## config.mk

```make
export PLATFORM = ihp-sg13g2
export DESIGN_NAME = csi2_raw10_tx_packetizer
export DESIGN_NICKNAME = d
export VERILOG_FILES = /design/src/rtl/csi2_raw10_tx_packetizer.sv
export SDC_FILE = /design/constraint.sdc
export NUM_CORES = 1
export LEC_CHECK = 0
export ABC_AREA = 1
export BUFFER_PORTS_ARGS = -buffer_cell sg13g2_buf_2
export CORE_AREA = 18 18 217 318
export DETAILED_ROUTE_END_ITERATION = 16
export DIE_AREA = 0 0 235 336
export HOLD_SLACK_MARGIN = 0.03
export SYNTH_ARGS = -nofsm -noshare
export SYNTH_HDL_FRONTEND = slang
export SYNTH_SLANG_ARGS = --single-unit
```

## constraint.sdc

```tcl
create_clock -name clk_byte_i -period 1.3 [get_ports clk_byte_i]
set_input_delay 0.065 -clock clk_byte_i [delete_from_list [all_inputs] [get_ports clk_byte_i]]
set_output_delay 0.065 -clock clk_byte_i [all_outputs]
set_load 0.1 [all_outputs]
```

## src/rtl/csi2_raw10_tx_packetizer.sv

```systemverilog
// CSI-2 RAW10 packetizer: FS, LINES long packets (DT 0x2B, ECC + CRC-16 footer), FE on a 2-lane byte stream.
// Latency: FS word0 is presented (tx_valid_o high) the cycle after frame_start_i is sampled in IDLE.
// Backpressure: words hold while tx_ready_i is low; pixels are taken only while collecting a group (PCOL).
//
// Ports:
//   clk_byte_i, reset_byte_n_i        byte clock, synchronous active-low reset
//   frame_start_i                     starts a frame; honoured only while idle
//   pix_i / pix_valid_i / pix_ready_o RAW10 pixel stream in
//   tx_data_o / tx_valid_o / tx_ready_i  16-bit word out, lane0 = [7:0], lane1 = [15:8]
//   tx_hs_req_o                       high from a packet's first word through its last accepted word
//   busy_o                            high whenever not idle
//   frame_num_o                       frame number of the current or most recent frame
module csi2_raw10_tx_packetizer #(
   parameter int WIDTH      = 8,
   parameter int LINES      = 2,
   parameter int VC         = 0,
   parameter int GAP_CYCLES = 8
) (
   input  logic        clk_byte_i,
   input  logic        reset_byte_n_i,
   input  logic        frame_start_i,
   input  logic [9:0]  pix_i,
   input  logic        pix_valid_i,
   output logic        pix_ready_o,
   output logic [15:0] tx_data_o,
   output logic        tx_valid_o,
   input  logic        tx_ready_i,
   output logic        tx_hs_req_o,
   output logic        busy_o,
   output logic [15:0] frame_num_o
);

   localparam logic [1:0]  VC2       = 2'(VC);
   localparam logic [7:0]  DI_FS     = {VC2, 6'h00};
   localparam logic [7:0]  DI_FE     = {VC2, 6'h01};
   localparam logic [7:0]  DI_LP     = {VC2, 6'h2B};
   localparam logic [15:0] LONG_WC   = 16'(WIDTH * 5 / 4);
   localparam logic [15:0] GRP_LAST  = 16'(WIDTH / 8 - 1);
   localparam logic [15:0] LINE_LAST = 16'(LINES - 1);
   localparam logic [15:0] GAP_LAST  = 16'(GAP_CYCLES - 1);

   typedef enum logic [3:0] {
      S_IDLE, S_FS0, S_FS1, S_GAP, S_LH0, S_LH1,
      S_PCOL, S_PEMIT, S_CRC, S_FE0, S_FE1
   } state_t;

   // Hamming parity masks over {WC_hi, WC_lo, DI}; ECC[5:0] = P5..P0
   function automatic logic [7:0] f_ecc(input logic [23:0] d);
      f_ecc = {2'b00,
               ^(d & 24'hEFFC00), ^(d & 24'hDF03F0), ^(d & 24'hB8E38E),
               ^(d & 24'h749A6D), ^(d & 24'hF2555B), ^(d & 24'hF12CB7)};
   endfunction

   // Reflected CRC-16/0x8408, one byte LSB-first
   function automatic logic [15:0] f_crc_byte(input logic [15:0] c, input logic [7:0] b);
      logic [15:0] x;
      x = c ^ {8'h00, b};
      for (int i = 0; i < 8; i++) begin
         x = x[0] ? ((x >> 1) ^ 16'h8408) : (x >> 1);
      end
      return x;
   endfunction

   // 8 pixels (pixel i at p[i*10 +: 10]) -> 10 bytes (byte k at b[k*8 +: 8])
   function automatic logic [79:0] f_pack(input logic [79:0] p);
      logic [79:0] b;
      b = '0;
      for (int h = 0; h < 2; h++) begin
         for (int j = 0; j < 4; j++) begin
            b[(h*5 + j)*8 +: 8] = p[(h*4 + j)*10 + 2 +: 8];
         end
         b[(h*5 + 4)*8 +: 8] = {p[(h*4 + 3)*10 +: 2], p[(h*4 + 2)*10 +: 2],
                                p[(h*4 + 1)*10 +: 2], p[(h*4)*10 +: 2]};
      end
      return b;
   endfunction

   function automatic logic [15:0] f_hdr_w0(input logic [7:0] di, input logic [15:0] wc);
      return {wc[7:0], di};
   endfunction

   function automatic logic [15:0] f_hdr_w1(input logic [7:0] di, input logic [15:0] wc);
      return {f_ecc({wc, di}), wc[15:8]};
   endfunction

   state_t      r_state;
   state_t      r_after_gap;
   logic [15:0] r_tx_data;
   logic        r_tx_valid;
   logic        r_hs;
   logic        r_busy;
   logic        r_pix_rdy;
   logic [15:0] r_frame_num;
   logic [15:0] r_frame_num_o;
   logic [15:0] r_gap;
   logic [15:0] r_line;
   logic [15:0] r_grp;
   logic [2:0]  r_pix_cnt;
   logic [2:0]  r_widx;
   logic [79:0] r_pix;
   logic [15:0] r_crc;

   logic        w_tx_acc;
   logic        w_pix_acc;
   logic [79:0] w_pix_nxt;
   logic [79:0] w_pk_cur;
   logic [2:0]  w_widx_n;
   logic [15:0] w_crc_upd;

   assign w_tx_acc  = r_tx_valid & tx_ready_i;
   assign w_pix_acc = r_pix_rdy & pix_valid_i;
   assign w_pk_cur  = f_pack(r_pix);
   assign w_widx_n  = r_widx + 3'd1;
   // CRC advanced by the word currently on the bus, lane0 byte first
   assign w_crc_upd = f_crc_byte(f_crc_byte(r_crc, r_tx_data[7:0]), r_tx_data[15:8]);

   always_comb begin
      w_pix_nxt = r_pix;
      w_pix_nxt[r_pix_cnt*10 +: 10] = pix_i;
   end

   always_ff @(posedge clk_byte_i) begin
      if (!reset_byte_n_i) begin
         r_state       <= S_IDLE;
         r_after_gap   <= S_IDLE;
         r_tx_data     <= '0;
         r_tx_valid    <= 1'b0;
         r_hs          <= 1'b0;
         r_busy        <= 1'b0;
         r_pix_rdy     <= 1'b0;
         r_frame_num   <= 16'd1;
         r_frame_num_o <= 16'd1;
         r_gap         <= '0;
         r_line        <= '0;
         r_grp         <= '0;
         r_pix_cnt     <= '0;
         r_widx        <= '0;
         r_pix         <= '0;
         r_crc         <= 16'hFFFF;
      end else begin
         case (r_state)
            S_IDLE: begin
               if (frame_start_i) begin
                  r_state       <= S_FS0;
                  r_tx_data     <= f_hdr_w0(DI_FS, r_frame_num);
                  r_tx_valid    <= 1'b1;
                  r_hs          <= 1'b1;
                  r_busy        <= 1'b1;
                  r_frame_num_o <= r_frame_num;
                  r_line        <= '0;
               end
            end
            S_FS0: begin
               if (w_tx_acc) begin
                  r_state   <= S_FS1;
                  r_tx_data <= f_hdr_w1(DI_FS, r_frame_num);
               end
            end
            S_FS1: begin
               if (w_tx_acc) begin
                  r_state     <= S_GAP;
                  r_tx_valid  <= 1'b0;
                  r_hs        <= 1'b0;
                  r_gap       <= '0;
                  r_after_gap <= S_LH0;
               end
            end
            S_GAP: begin
               // Counted regardless of tx_ready_i; the next packet's first word is loaded on exit
               if (r_gap == GAP_LAST) begin
                  r_gap <= '0;
                  if (r_after_gap == S_LH0) begin
                     r_state    <= S_LH0;
                     r_tx_data  <= f_hdr_w0(DI_LP, LONG_WC);
                     r_tx_valid <= 1'b1;
                     r_hs       <= 1'b1;
                     r_crc      <= 16'hFFFF;
                  end else if (r_after_gap == S_FE0) begin
                     r_state    <= S_FE0;
                     r_tx_data  <= f_hdr_w0(DI_FE, r_frame_num);
                     r_tx_valid <= 1'b1;
                     r_hs       <= 1'b1;
                  end else begin
                     r_state <= S_IDLE;
                     r_busy  <= 1'b0;
                  end
               end else begin
                  r_gap <= r_gap + 16'd1;
               end
            end
            S_LH0: begin
               if (w_tx_acc) begin
                  r_state   <= S_LH1;
                  r_tx_data <= f_hdr_w1(DI_LP, LONG_WC);
               end
            end
            S_LH1: begin
               if (w_tx_acc) begin
                  r_state    <= S_PCOL;
                  r_tx_valid <= 1'b0;
                  r_pix_rdy  <= 1'b1;
                  r_pix_cnt  <= '0;
                  r_grp      <= '0;
               end
            end
            S_PCOL: begin
               // tx_valid_o stays low here; tx_hs_req_o stays high so the packet remains open
               if (w_pix_acc) begin
                  r_pix <= w_pix_nxt;
                  if (r_pix_cnt == 3'd7) begin
                     r_state    <= S_PEMIT;
                     r_pix_rdy  <= 1'b0;
                     r_tx_valid <= 1'b1;
                     // word0 only needs P0/P1, which are already held in r_pix
                     r_tx_data  <= w_pk_cur[15:0];
                     r_widx     <= '0;
                  end else begin
                     r_pix_cnt <= r_pix_cnt + 3'd1;
                  end
               end
            end
            S_PEMIT: begin
               if (w_tx_acc) begin
                  r_crc <= w_crc_upd;
                  if (r_widx == 3'd4) begin
                     r_widx <= '0;
                     if (r_grp == GRP_LAST) begin
                        r_state   <= S_CRC;
                        r_tx_data <= w_crc_upd;
                     end else begin
                        r_grp      <= r_grp + 16'd1;
                        r_state    <= S_PCOL;
                        r_tx_valid <= 1'b0;
                        r_pix_rdy  <= 1'b1;
                        r_pix_cnt  <= '0;
                     end
                  end else begin
                     r_widx    <= w_widx_n;
                     r_tx_data <= w_pk_cur[w_widx_n*16 +: 16];
                  end
               end
            end
            S_CRC: begin
               if (w_tx_acc) begin
                  r_state     <= S_GAP;
                  r_tx_valid  <= 1'b0;
                  r_hs        <= 1'b0;
                  r_gap       <= '0;
                  r_after_gap <= (r_line == LINE_LAST) ? S_FE0 : S_LH0;
                  r_line      <= r_line + 16'd1;
               end
            end
            S_FE0: begin
               if (w_tx_acc) begin
                  r_state   <= S_FE1;
                  r_tx_data <= f_hdr_w1(DI_FE, r_frame_num);
               end
            end
            S_FE1: begin
               if (w_tx_acc) begin
                  r_state     <= S_GAP;
                  r_tx_valid  <= 1'b0;
                  r_hs        <= 1'b0;
                  r_gap       <= '0;
                  r_after_gap <= S_IDLE;
                  // 0 is reserved, so the count wraps from 0xFFFF back to 1
                  r_frame_num <= (r_frame_num == 16'hFFFF) ? 16'd1 : r_frame_num + 16'd1;
               end
            end
            default: begin
               r_state <= S_IDLE;
            end
         endcase
      end
   end

   assign tx_data_o   = r_tx_data;
   assign tx_valid_o  = r_tx_valid;
   assign tx_hs_req_o = r_hs;
   assign busy_o      = r_busy;
   assign pix_ready_o = r_pix_rdy;
   assign frame_num_o = r_frame_num_o;

endmodule

```

==> results of run 1 <==
per-stage QoR:
stage,hold WS [ns],instances
after detailed placement,0.284,2022
after floorplan,0.183,1613
final,0.0872,2211
after global placement,0.277,2022
after global routing,0.0510,2211
after CTS,0.0312,2165
Yosys cell counts:
library cell  count
a21o_1            6
a21oi_1         182
a21oi_2           3
a221oi_1         14
a22oi_1          62
and2_1            1
and3_1            3
buf_1            66
buf_2            11
buf_4             5
buf_8             3
dfrbpq_1        208
inv_1           147
inv_2             7
inv_4             2
mux2_1            3
nand2_1         121
nand2_2           9
nand2b_1         15
nand2b_2          1
nand3_1          38
nand3b_1          5
nand4_1           9
nor2_1          118
nor2_2           16
nor2b_1          12
nor2b_2           2
nor3_1           57
nor3_2           12
nor4_1           19
o21ai_1         164
tiehi             1
xnor2_1          63
xor2_1           21
layout make-up:
type,count,area [µm²]
clock buffer,33,1500
multi-input combinational,956,9970
inverter,156,1050
timing repair buffer,650,6710
sequential,208,10300
fill,3342,28300
tie,208,1510
critical path, cell delays in order (launching register included):
cell and delay [ns]:
dfrbpq_2 0.19, nand2_2 0.06, nor2b_2 0.08, nand2_2 0.06, nor2b_2 0.06, buf_1 0.08, buf_2 0.08, buf_2 0.08
buf_1 0.07, buf_1 0.08, buf_1 0.08, buf_1 0.07, buf_1 0.06, buf_1 0.07, buf_1 0.07, nor2b_2 0.11
nor2_1 0.05, nor3_1 0.10
per-layer routing:
| layer | track usage, % | part of all wire [%] |
|---|---|---|
| Metal2 | 26.5 | 57 |
| Metal3 | 10.7 | 32 |
| Metal4 | 0.819 | 10 |
| Metal5 | 0 | 0.13 |
state kept, by name, indices dropped and copies added, names as in the netlist:
signal       flops
r_pix           80
frame_num_o     16
r_crc           16
r_frame_num     16
r_gap           16
r_grp           16
r_line          16
tx_data_o       16
r_state          4
r_pix_cnt        3
r_widx           3
r_after_gap      2
busy_o           1
pix_ready_o      1
tx_hs_req_o      1
tx_valid_o       1
cells by family (layout without fill, tap and decap cells):
kind of cell	after synthesis	after routing	synth area share, %
muxes	3	3	0.260
and+or+nand+nor	438	438	18.0
AOI/OAI and AO/OA	431	431	19.7
xor gates and xnor gates	84	84	5.82
other	1	208	0.0346
buffers and inverters	241	839	7.61
DFF	208	208	48.6
what timing repair did:
action	4_1_cts	5_1_grt
hold buffers	6	1
setup endpoints to repair	167	197
pin swaps	86	103
hold endpoints to repair	6	1
resized for setup	177	191
setup buffers	122	100
power by group through the flow:
stage | registers [W] | logic [W] | clock network [W]
floorplan | 0.0105 | 0.00300 | 0
global placement | 0.00954 | 0.00672 | 0
detailed placement | 0.00955 | 0.00677 | 0
CTS | 0.00950 | 0.00777 | 0.00568
global route | 0.00953 | 0.00921 | 0.00591
finish | 0.00951 | 0.00862 | 0.00561
worst max-delay path by stage:
stage / from / to
floorplan: tx_data_o[0]$_SDFFE_PN0P_ / tx_data_o[7]$_SDFFE_PN0P_
global placement: r_grp[15]$_SDFFE_PN0P_ / tx_data_o[15]$_SDFFE_PN0P_
detailed placement: r_state[1]$_SDFFE_PN0P_ / r_crc[15]$_SDFFE_PN1P_
CTS: r_grp[1]$_SDFFE_PN0P_ / r_grp[15]$_SDFFE_PN0P_
global route: r_grp[1]$_SDFFE_PN0P_ / r_grp[15]$_SDFFE_PN0P_
finish: r_grp[0]$_SDFFE_PN0P_ / r_grp[5]$_SDFFE_PN0P_
==> flow_summary.ini, run 1 <==
[outcome]
status = finished with violations
violations = setup timing

[place]
hpwl_um = 42500
io_buffer_count = 50
placed_area_mm2 = 0.0262
pre_cts_ws_ns = -0.298
place_congestion = 0.500

[cts]
clk_path_buf_depth = 3
clockRootBuffer = buf_16
cts.htree.levels = 2
cts_inserted_buffers = 31
cts_tree = done
clkSinkCount = 208
insertion_delay_ns = 0.26
clkTransAtPathRegs_ns = 0.03

[timing]
worst_pin_slew_ns = 0.388
max_slew_margin_pct = 84.5
finalCritPeriodShare_pct = 120
finalClockSkew_ns = 0.0103
setup_ws_ns = -0.264
slew_violations = 0
drv_fanout = 0
rsz0062_at_grt = true
fin_crit_ns = 1.56
final_hold_viol_count = 0
setup_viol = 156
tns_ns = -21.77
fmax_mhz = 640

[synth]
synthTopCellsByArea = dfrbpq_1 (49%), a21oi_1 (7.9%), o21ai_1 (7.1%), xnor2_1 (4.4%), nand2_1 (4.2%)
synth_top_area_cell = dfrbpq_1
avgSynthCellArea_um2 = 14.9
synthDistinctLibCells = 34
yosysSeqAreaShare_pct = 48.6
synth_top_area_share_pct = 48.6
syn_area_mm2 = 0.0210
yosys_warnings = 1
yosys_register_bits = 208
synthCells = 1406

[grt]
grt_util_all_layers_pct = 9.07
grt_max_degree = 9
antenna_found_initial = 0
grt_pass1_wl_um = 82800
grt-ovfl-total = 0
grt_pass1_vias = 11876

[route]
route.metal4.wl_um = 5970
ant_nets = 0
drt-total-wl_um = 56900
firstDrtPassIters = 5
wire_per_inst_um = 25.7
metal2_length_um = 32500
drc = 0
vias = 12746
route.metal3.wl_um = 18400
drtIter0Drc = 1088
via_per_inst = 5.76

[hold_path]
hp-start = pix_i[7]
min_path_cells = 3
hold_class = in2reg
hold_end = r_pix[7]$_SDFFE_PN0P_

[die]
start_util_pct = 35.3
die_x_um = 235
core_mm2 = 0.0593
taps = 0
ioPinCount = 51
die-area_mm2 = 0.0790
rows = 79
chipHeight_um = 336

[setup_path]
arrival_ns = 1.68
reg2reg_slack_ns = -0.26
cp_data_required_time_ns = 1.42
reg2reg_to = r_grp[5]$_SDFFE_PN0P_
reg2reg_depth = 17
critPathMaxFanout = 2
timing.rr.start = r_grp[0]$_SDFFE_PN0P_
critPathLaunchType = flip-flop
path_class = reg2reg
endpoint_kind = flip-flop

[power_and_ir_drop]
vdd_drop_max_mv = 20.8
power.density_mw_per_mm2 = 766
power.switching_w = 0.00718
internal-power_w = 0.0166
netSwitchingFraction_pct = 30.3
power_w = 0.0237
seqPwrFrac_pct = 40.0
p_clk_share_pct = 23.6
p_leak_nw = 1980
power_frac_comb_pct = 36.3

[finish]
finalNetCount = 2226
postLayoutCellArea_mm2 = 0.0310
mostFrequentLayoutCell = buf_1
diodes = 0
utilization_pct = 52.2
area_growth_pct = 47.8
final_cell_mix = buf_1 (422), tiehi (208), dfrbpq_1 (174)
drive_above_1_share_pct = 23.7

[job]
maxCapViolations = 0
Power figures use the tool's default switching activity.
==> run 2, diff against run 1 <==
--- a/config.mk
+++ b/config.mk
@@ -7,9 +7,9 @@
 export LEC_CHECK = 0
 export ABC_AREA = 1
 export BUFFER_PORTS_ARGS = -buffer_cell sg13g2_buf_2
-export CORE_AREA = 18 18 217 318
+export CORE_AREA = 18 18 206 303
 export DETAILED_ROUTE_END_ITERATION = 16
-export DIE_AREA = 0 0 235 336
+export DIE_AREA = 0 0 224 321
 export HOLD_SLACK_MARGIN = 0.03
 export SYNTH_ARGS = -nofsm -noshare
 export SYNTH_HDL_FRONTEND = slang
==> constraint.sdc (replaced) <==
create_clock -name clk_byte_i -period 1.5 [get_ports clk_byte_i]
set_input_delay 0.075 -clock clk_byte_i [delete_from_list [all_inputs] [get_ports clk_byte_i]]
set_output_delay 0.075 -clock clk_byte_i [all_outputs]
set_load 0.1 [all_outputs]
==> flow_summary.ini, run 2 (synthesized netlist as in run 1, its figures left out) <==
[hold_path]
hp-start = pix_i[8]
min_path_cells = 3
hold_end = r_pix[48]$_SDFFE_PN0P_
hold_class = in2reg

[timing]
rsz0062_at_grt = true
worst_pin_slew_ns = 0.262
drv_fanout = 0
fin_crit_ns = 1.58
setup_viol = 17
slew_violations = 0
setup_ws_ns = -0.0795
finalCritPeriodShare_pct = 105
finalClockSkew_ns = 0.00456
max_slew_margin_pct = 89.5
fmax_mhz = 633
final_hold_viol_count = 0

[die]
chipHeight_um = 321
ioPinCount = 51
die-area_mm2 = 0.0719
die_x_um = 224
start_util_pct = 39.4
core_mm2 = 0.0532
rows = 75
taps = 0

[finish]
finalNetCount = 1974
area_growth_pct = 29.6
utilization_pct = 51.1
final-seq-area_mm2 = 0.0102
mostFrequentLayoutCell = buf_1
fillerInstances = 3150
largest-register = r_pix
diodes = 0
multi_input_area_mm2 = 0.00955
final_cell_mix = buf_1 (272), tiehi (208), dfrbpq_1 (180)
largest_register_ffs = 80
drive_above_1_share_pct = 16.2

[setup_path]
arrival_ns = 1.70
path_class = reg2reg
critPathLaunchType = flip-flop
critPathMaxFanout = 4
cp_data_required_time_ns = 1.62
endpoint_kind = flip-flop
reg2reg_depth = 13
reg2reg_to = r_frame_num[14]$_SDFFE_PN0P_
reg2reg_slack_ns = -0.08
timing.rr.start = r_state[2]$_SDFFE_PN0P_

[cts]
clkTransAtPathRegs_ns = 0.03
insertion_delay_ns = 0.25
clk_path_buf_depth = 3
cts_inserted_buffers = 31
clkSinkCount = 208
clockRootBuffer = buf_16
cts.htree.levels = 2
cts_tree = done

[place]
pre_cts_ws_ns = -0.122
io_buffer_count = 50
hpwl_um = 40300
place_congestion = 0.496

[power_and_ir_drop]
power.density_mw_per_mm2 = 708
vdd_drop_max_mv = 26.7
p_leak_nw = 1750

[grt]
grt_pass1_vias = 10684
antenna_found_initial = 0
grt_util_all_layers_pct = 9.00
grt-ovfl-total = 0
grt_pass1_wl_um = 74600
grt_max_degree = 9

[route]
drc = 0
route.metal4.wl_um = 4390
drt-total-wl_um = 50900
vias = 11507
drtIter0Drc = 829
route.metal3.wl_um = 17400
ant_nets = 0
firstDrtPassIters = 5
wire_per_inst_um = 26.0
metal2_length_um = 29100
via_per_inst = 5.87
highest_layer = Metal4

[outcome]
violations = setup timing
status = finished with violations

[job]
maxCapViolations = 0
==> run 2: cell types whose count changed in the layout (fill, tap and decap cells not counted), sizes merged <==
cell / change
buf: -247
dlygate4sd3: -5
==> run 2: worst max-delay path by stage <==
stage	startpoint	end	slack, ns	depth (start not counted)
2_1_floorplan	tx_data_o[0]$_SDFFE_PN0P_	tx_data_o[7]$_SDFFE_PN0P_	-0.17	8
3_3_place_gp	r_grp[15]$_SDFFE_PN0P_	tx_data_o[7]$_SDFFE_PN0P_	-0.08	10
3_5_place_dp	r_grp[15]$_SDFFE_PN0P_	tx_data_o[7]$_SDFFE_PN0P_	-0.12	10
4_1_cts	r_gap[1]$_SDFFE_PN0P_	r_gap[3]$_SDFFE_PN0P_	-0.03	19
5_1_grt	r_state[0]$_SDFFE_PN0P_	r_frame_num[14]$_SDFFE_PN0P_	-0.20	13
6_report	r_state[2]$_SDFFE_PN0P_	r_frame_num[14]$_SDFFE_PN0P_	-0.08	13
==> run 2: report_power, final <==
group,switching [W],internal (W)
Clock,0.00165,0.00320
Sequential,0.000185,0.00804
Combinational,0.00398,0.00218
==> run 2: repair_timing <==
item	in CTS	in global routing
setup buffers	21	51
endpoints found under the hold margin	2	0
endpoints found under the setup margin	31	148
pin swaps	8	65
gates resized for setup	26	121
hold buffers	2	0
==> run 2: per-layer routing <==
layer	up-vias	GRT usage (%)
Metal4	0	1.03
Metal1	5836	-
Metal2	5157	26.0
Metal5	-	0
Metal3	514	10.9
==> run 2: per-stage QoR <==
step	cell area [µm²]	hold WS [ns]	power, W	instances	setup TNS (ns)
after floorplan	22500	0.193	0.0117	1613	-1.29
after global placement	24400	0.276	0.0136	1855	-0.281
after detailed placement	24400	0.280	0.0136	1855	-0.656
after CTS	26300	0.0354	0.0186	1911	-0.0651
after global routing	27200	0.0383	0.0199	1959	-4.12
final	27200	0.0617	0.0192	1959	-0.737
==> run 2: layout make-up <==
type	instances	share of cell area, %
Inverter	156	3.40
Timing Repair Buffer	398	12.7
Clock buffer	33	5.51
Multi-Input combinational cell	956	35.1
Sequential cell	208	37.7
Tie cell	208	5.55
==> run 2: critical path, cell delays in order, from the launching register on <==
cell and delay, ns:
dfrbpq_2 0.19, buf_1 0.07, nor2_2 0.12, nand2_2 0.09, buf_2 0.09, nor3_2 0.16
inv_2 0.06, nor3_2 0.09, nand3_1 0.13, nor3_2 0.13, nand3_1 0.11, inv_1 0.08
nor2_2 0.04, nor3_2 0.09
==> run 3, diff against run 2 <==
--- a/config.mk
+++ b/config.mk
@@ -5,11 +5,10 @@
 export SDC_FILE = /design/constraint.sdc
 export NUM_CORES = 1
 export LEC_CHECK = 0
-export ABC_AREA = 1
 export BUFFER_PORTS_ARGS = -buffer_cell sg13g2_buf_2
-export CORE_AREA = 18 18 206 303
+export CORE_AREA = 18 18 213 312
 export DETAILED_ROUTE_END_ITERATION = 16
-export DIE_AREA = 0 0 224 321
+export DIE_AREA = 0 0 231 330
 export HOLD_SLACK_MARGIN = 0.03
 export SYNTH_ARGS = -nofsm -noshare
 export SYNTH_HDL_FRONTEND = slang
==> flow_summary.ini, run 3 <==
[outcome]
status = finished with violations
violations = setup timing

[synth]
yosys_register_bits = 208
synth_top_area_share_pct = 45.5
synthDistinctLibCells = 36
yosys_warnings = 1
yosysSeqAreaShare_pct = 45.5
syn_area_mm2 = 0.0224
avgSynthCellArea_um2 = 15.6
ys_top_cells_by_count = dfrbpq_1 (208), nor2_1 (179), a21oi_1 (136)
synthTopCellsByArea = dfrbpq_1 (45%), xnor2_1 (6.3%), nor2_1 (5.8%), a21oi_1 (5.5%), o21ai_1 (4.0%)
synthCells = 1436
yosysMostFrequentCell = dfrbpq_1
synth_top_area_cell = dfrbpq_1
ys.flop_type = dfrbpq_1

[die]
core_mm2 = 0.0566
start_util_pct = 39.6
rows = 77
die_x_um = 231
ioPinCount = 51
die-area_mm2 = 0.0762
chipHeight_um = 330
taps = 0

[cts]
clk_path_buf_depth = 3
cts_inserted_buffers = 31
clkTransAtPathRegs_ns = 0.03
cts.htree.levels = 2
clkSinkCount = 208
insertion_delay_ns = 0.25
clockRootBuffer = buf_16
cts_tree = done

[timing]
setup_viol = 13
rsz0062_at_grt = true
finalClockSkew_ns = 0.00673
fin_crit_ns = 1.55
fmax_mhz = 646
slew_violations = 0
finalCritPeriodShare_pct = 103
max_slew_margin_pct = 87.0
setup_ws_ns = -0.0490
final_hold_viol_count = 0
drv_fanout = 0
worst_pin_slew_ns = 0.325

[finish]
diodes = 0
fillerInstances = 3259
final-seq-area_mm2 = 0.0102
drive_above_1_share_pct = 13.0
mostFrequentLayoutCell = buf_1
stdcell_count = 1960
largest-register = r_pix
multi_input_area_mm2 = 0.0111
area_growth_pct = 26.7
final_cell_mix = buf_1 (267), tiehi (208), dfrbpq_1 (189)
largest_register_ffs = 80
finalNetCount = 1975

[route]
drt-total-wl_um = 50300
drtIter0Drc = 782
drc = 0
vias = 11525
via_per_inst = 5.88
ant_nets = 0
firstDrtPassIters = 4
wire_per_inst_um = 25.6

[job]
maxCapViolations = 0

[grt]
grt_max_degree = 9
grt_pass1_vias = 11230
grt-ovfl-total = 0
grt_pass1_wl_um = 77000
grt_util_all_layers_pct = 8.57
antenna_found_initial = 0

[setup_path]
slowest_delay_ns = 0.20
crit_buf_inv = 3
arrival_ns = 1.67
critPathMaxFanout = 8
slowest_stage = a221oi_1
path_class = reg2reg
cp_data_required_time_ns = 1.62
reg2reg_slack_ns = -0.05
endpoint_kind = flip-flop
reg2reg_to = tx_data_o[4]$_SDFFE_PN0P_
timing.rr.start = r_gap[11]$_SDFFE_PN0P_
reg2reg_depth = 10
critPathLaunchType = flip-flop
cp_cell_sequence = nor4_2 > and3_1 > nand3b_1 > a221oi_1 > buf_2 > and2_2 > buf_8 > buf_16 > o21ai_1 > a21oi_1
path_delay_family = simple AND/OR/NAND/NOR gates

[place]
hpwl_um = 40000
place_congestion = 0.492
pre_cts_ws_ns = -0.108
io_buffer_count = 50
dpl.cell_count = 1886

[hold_path]
hold_end = r_pix[9]$_SDFFE_PN0P_
hp-start = pix_i[9]
min_path_cells = 3
hold_class = in2reg

[power_and_ir_drop]
p_leak_nw = 1920
vdd_drop_max_mv = 25.7
power.density_mw_per_mm2 = 624
[run 3: cell types whose count changed after synthesis, moves of 42 or more]
cell	previous run	this run
a21oi_1	182	136
and2_1	1	63
inv_1	147	33
mux2_1	3	45
nor2_1	118	179
o21ai_1	164	100
[run 3: worst max path at each step]
stage                                        end  cells after the start                     from
finish                 tx_data_o[4]$_SDFFE_PN0P_                     10   r_gap[11]$_SDFFE_PN0P_
global route           tx_data_o[4]$_SDFFE_PN0P_                     10   r_gap[11]$_SDFFE_PN0P_
CTS                   tx_data_o[10]$_SDFFE_PN0P_                      9    r_crc[0]$_SDFFE_PN1P_
detailed placement     tx_data_o[5]$_SDFFE_PN0P_                     10   r_gap[10]$_SDFFE_PN0P_
global placement       tx_data_o[6]$_SDFFE_PN0P_                     10   r_gap[10]$_SDFFE_PN0P_
floorplan           r_frame_num[15]$_SDFFE_PN0P_                     13  tx_valid_o$_SDFFE_PN0P_
[run 3: layout make-up]
type / count / area share (%)
Multi-Input combinational cell: 1059 / 39.2
Sequential cell: 208 / 36.0
Timing Repair Buffer: 419 / 13.6
Tie cell: 208 / 5.32
Clock buffer: 33 / 5.27
Inverter: 33 / 0.633
[run 3: cell families after synthesis]
family / synth area share, %
AND/OR/NAND/NOR: 21.2
other: 0.0324
AO/OA/AOI/OAI: 14.2
buffers and inverters: 5.97
multiplexers: 4.66
XOR/XNOR: 8.55
flip-flops: 45.5
[run 3: what timing repair did]
action | 4_1_cts | 5_1_grt
endpoints found under the setup margin | 69 | 152
setup buffers | 14 | 29
hold endpoints to repair | 0 | 1
hold buffers | 0 | 1
resized for setup | 16 | 72
pin swaps | 11 | 55
[run 3: through the flow]
stage	power (W)	area [µm²]	util (%)	hold WS (ns)	TNS [ns]
after floorplan	0.0108	24000	-	0.181	-3.50
after global placement	0.0123	26100	46.1	0.285	-1.17
after detailed placement	0.0123	26100	46.1	0.290	-2.24
after CTS	0.0174	27800	49.1	0.0335	-0.184
after global routing	0.0183	28400	50.2	0.0378	-2.54
final	0.0177	28400	50.2	0.0627	-0.386
[run 3: worst register-to-register path, stage by stage (launching register included)]
cell	delay (ns)
dfrbpq_2	0.18
nor4_2	0.16
and3_1	0.15
nand3b_1	0.17
a221oi_1	0.20
buf_2	0.12
and2_2	0.11
buf_8	0.09
buf_16	0.08
o21ai_1	0.07
a21oi_1	0.08
[run 3: power by group]
group          total [W]  switching [W]  internal (W)
registers        0.00792       0.000145       0.00778
logic            0.00492        0.00298       0.00194
clock network    0.00487        0.00167       0.00320
total             0.0177        0.00479        0.0129
[run 3: per-layer routing]
metal / GRT usage, % / up-vias / part of all wire, % / wire, µm
Metal5: 0 / - / 0.014 / 7
Metal1: - / 5907 / - / -
Metal2: 24.1 / 5192 / 57 / 28500
Metal4: 0.374 / 2 / 6.1 / 3050
Metal3: 11.4 / 424 / 37 / 18700
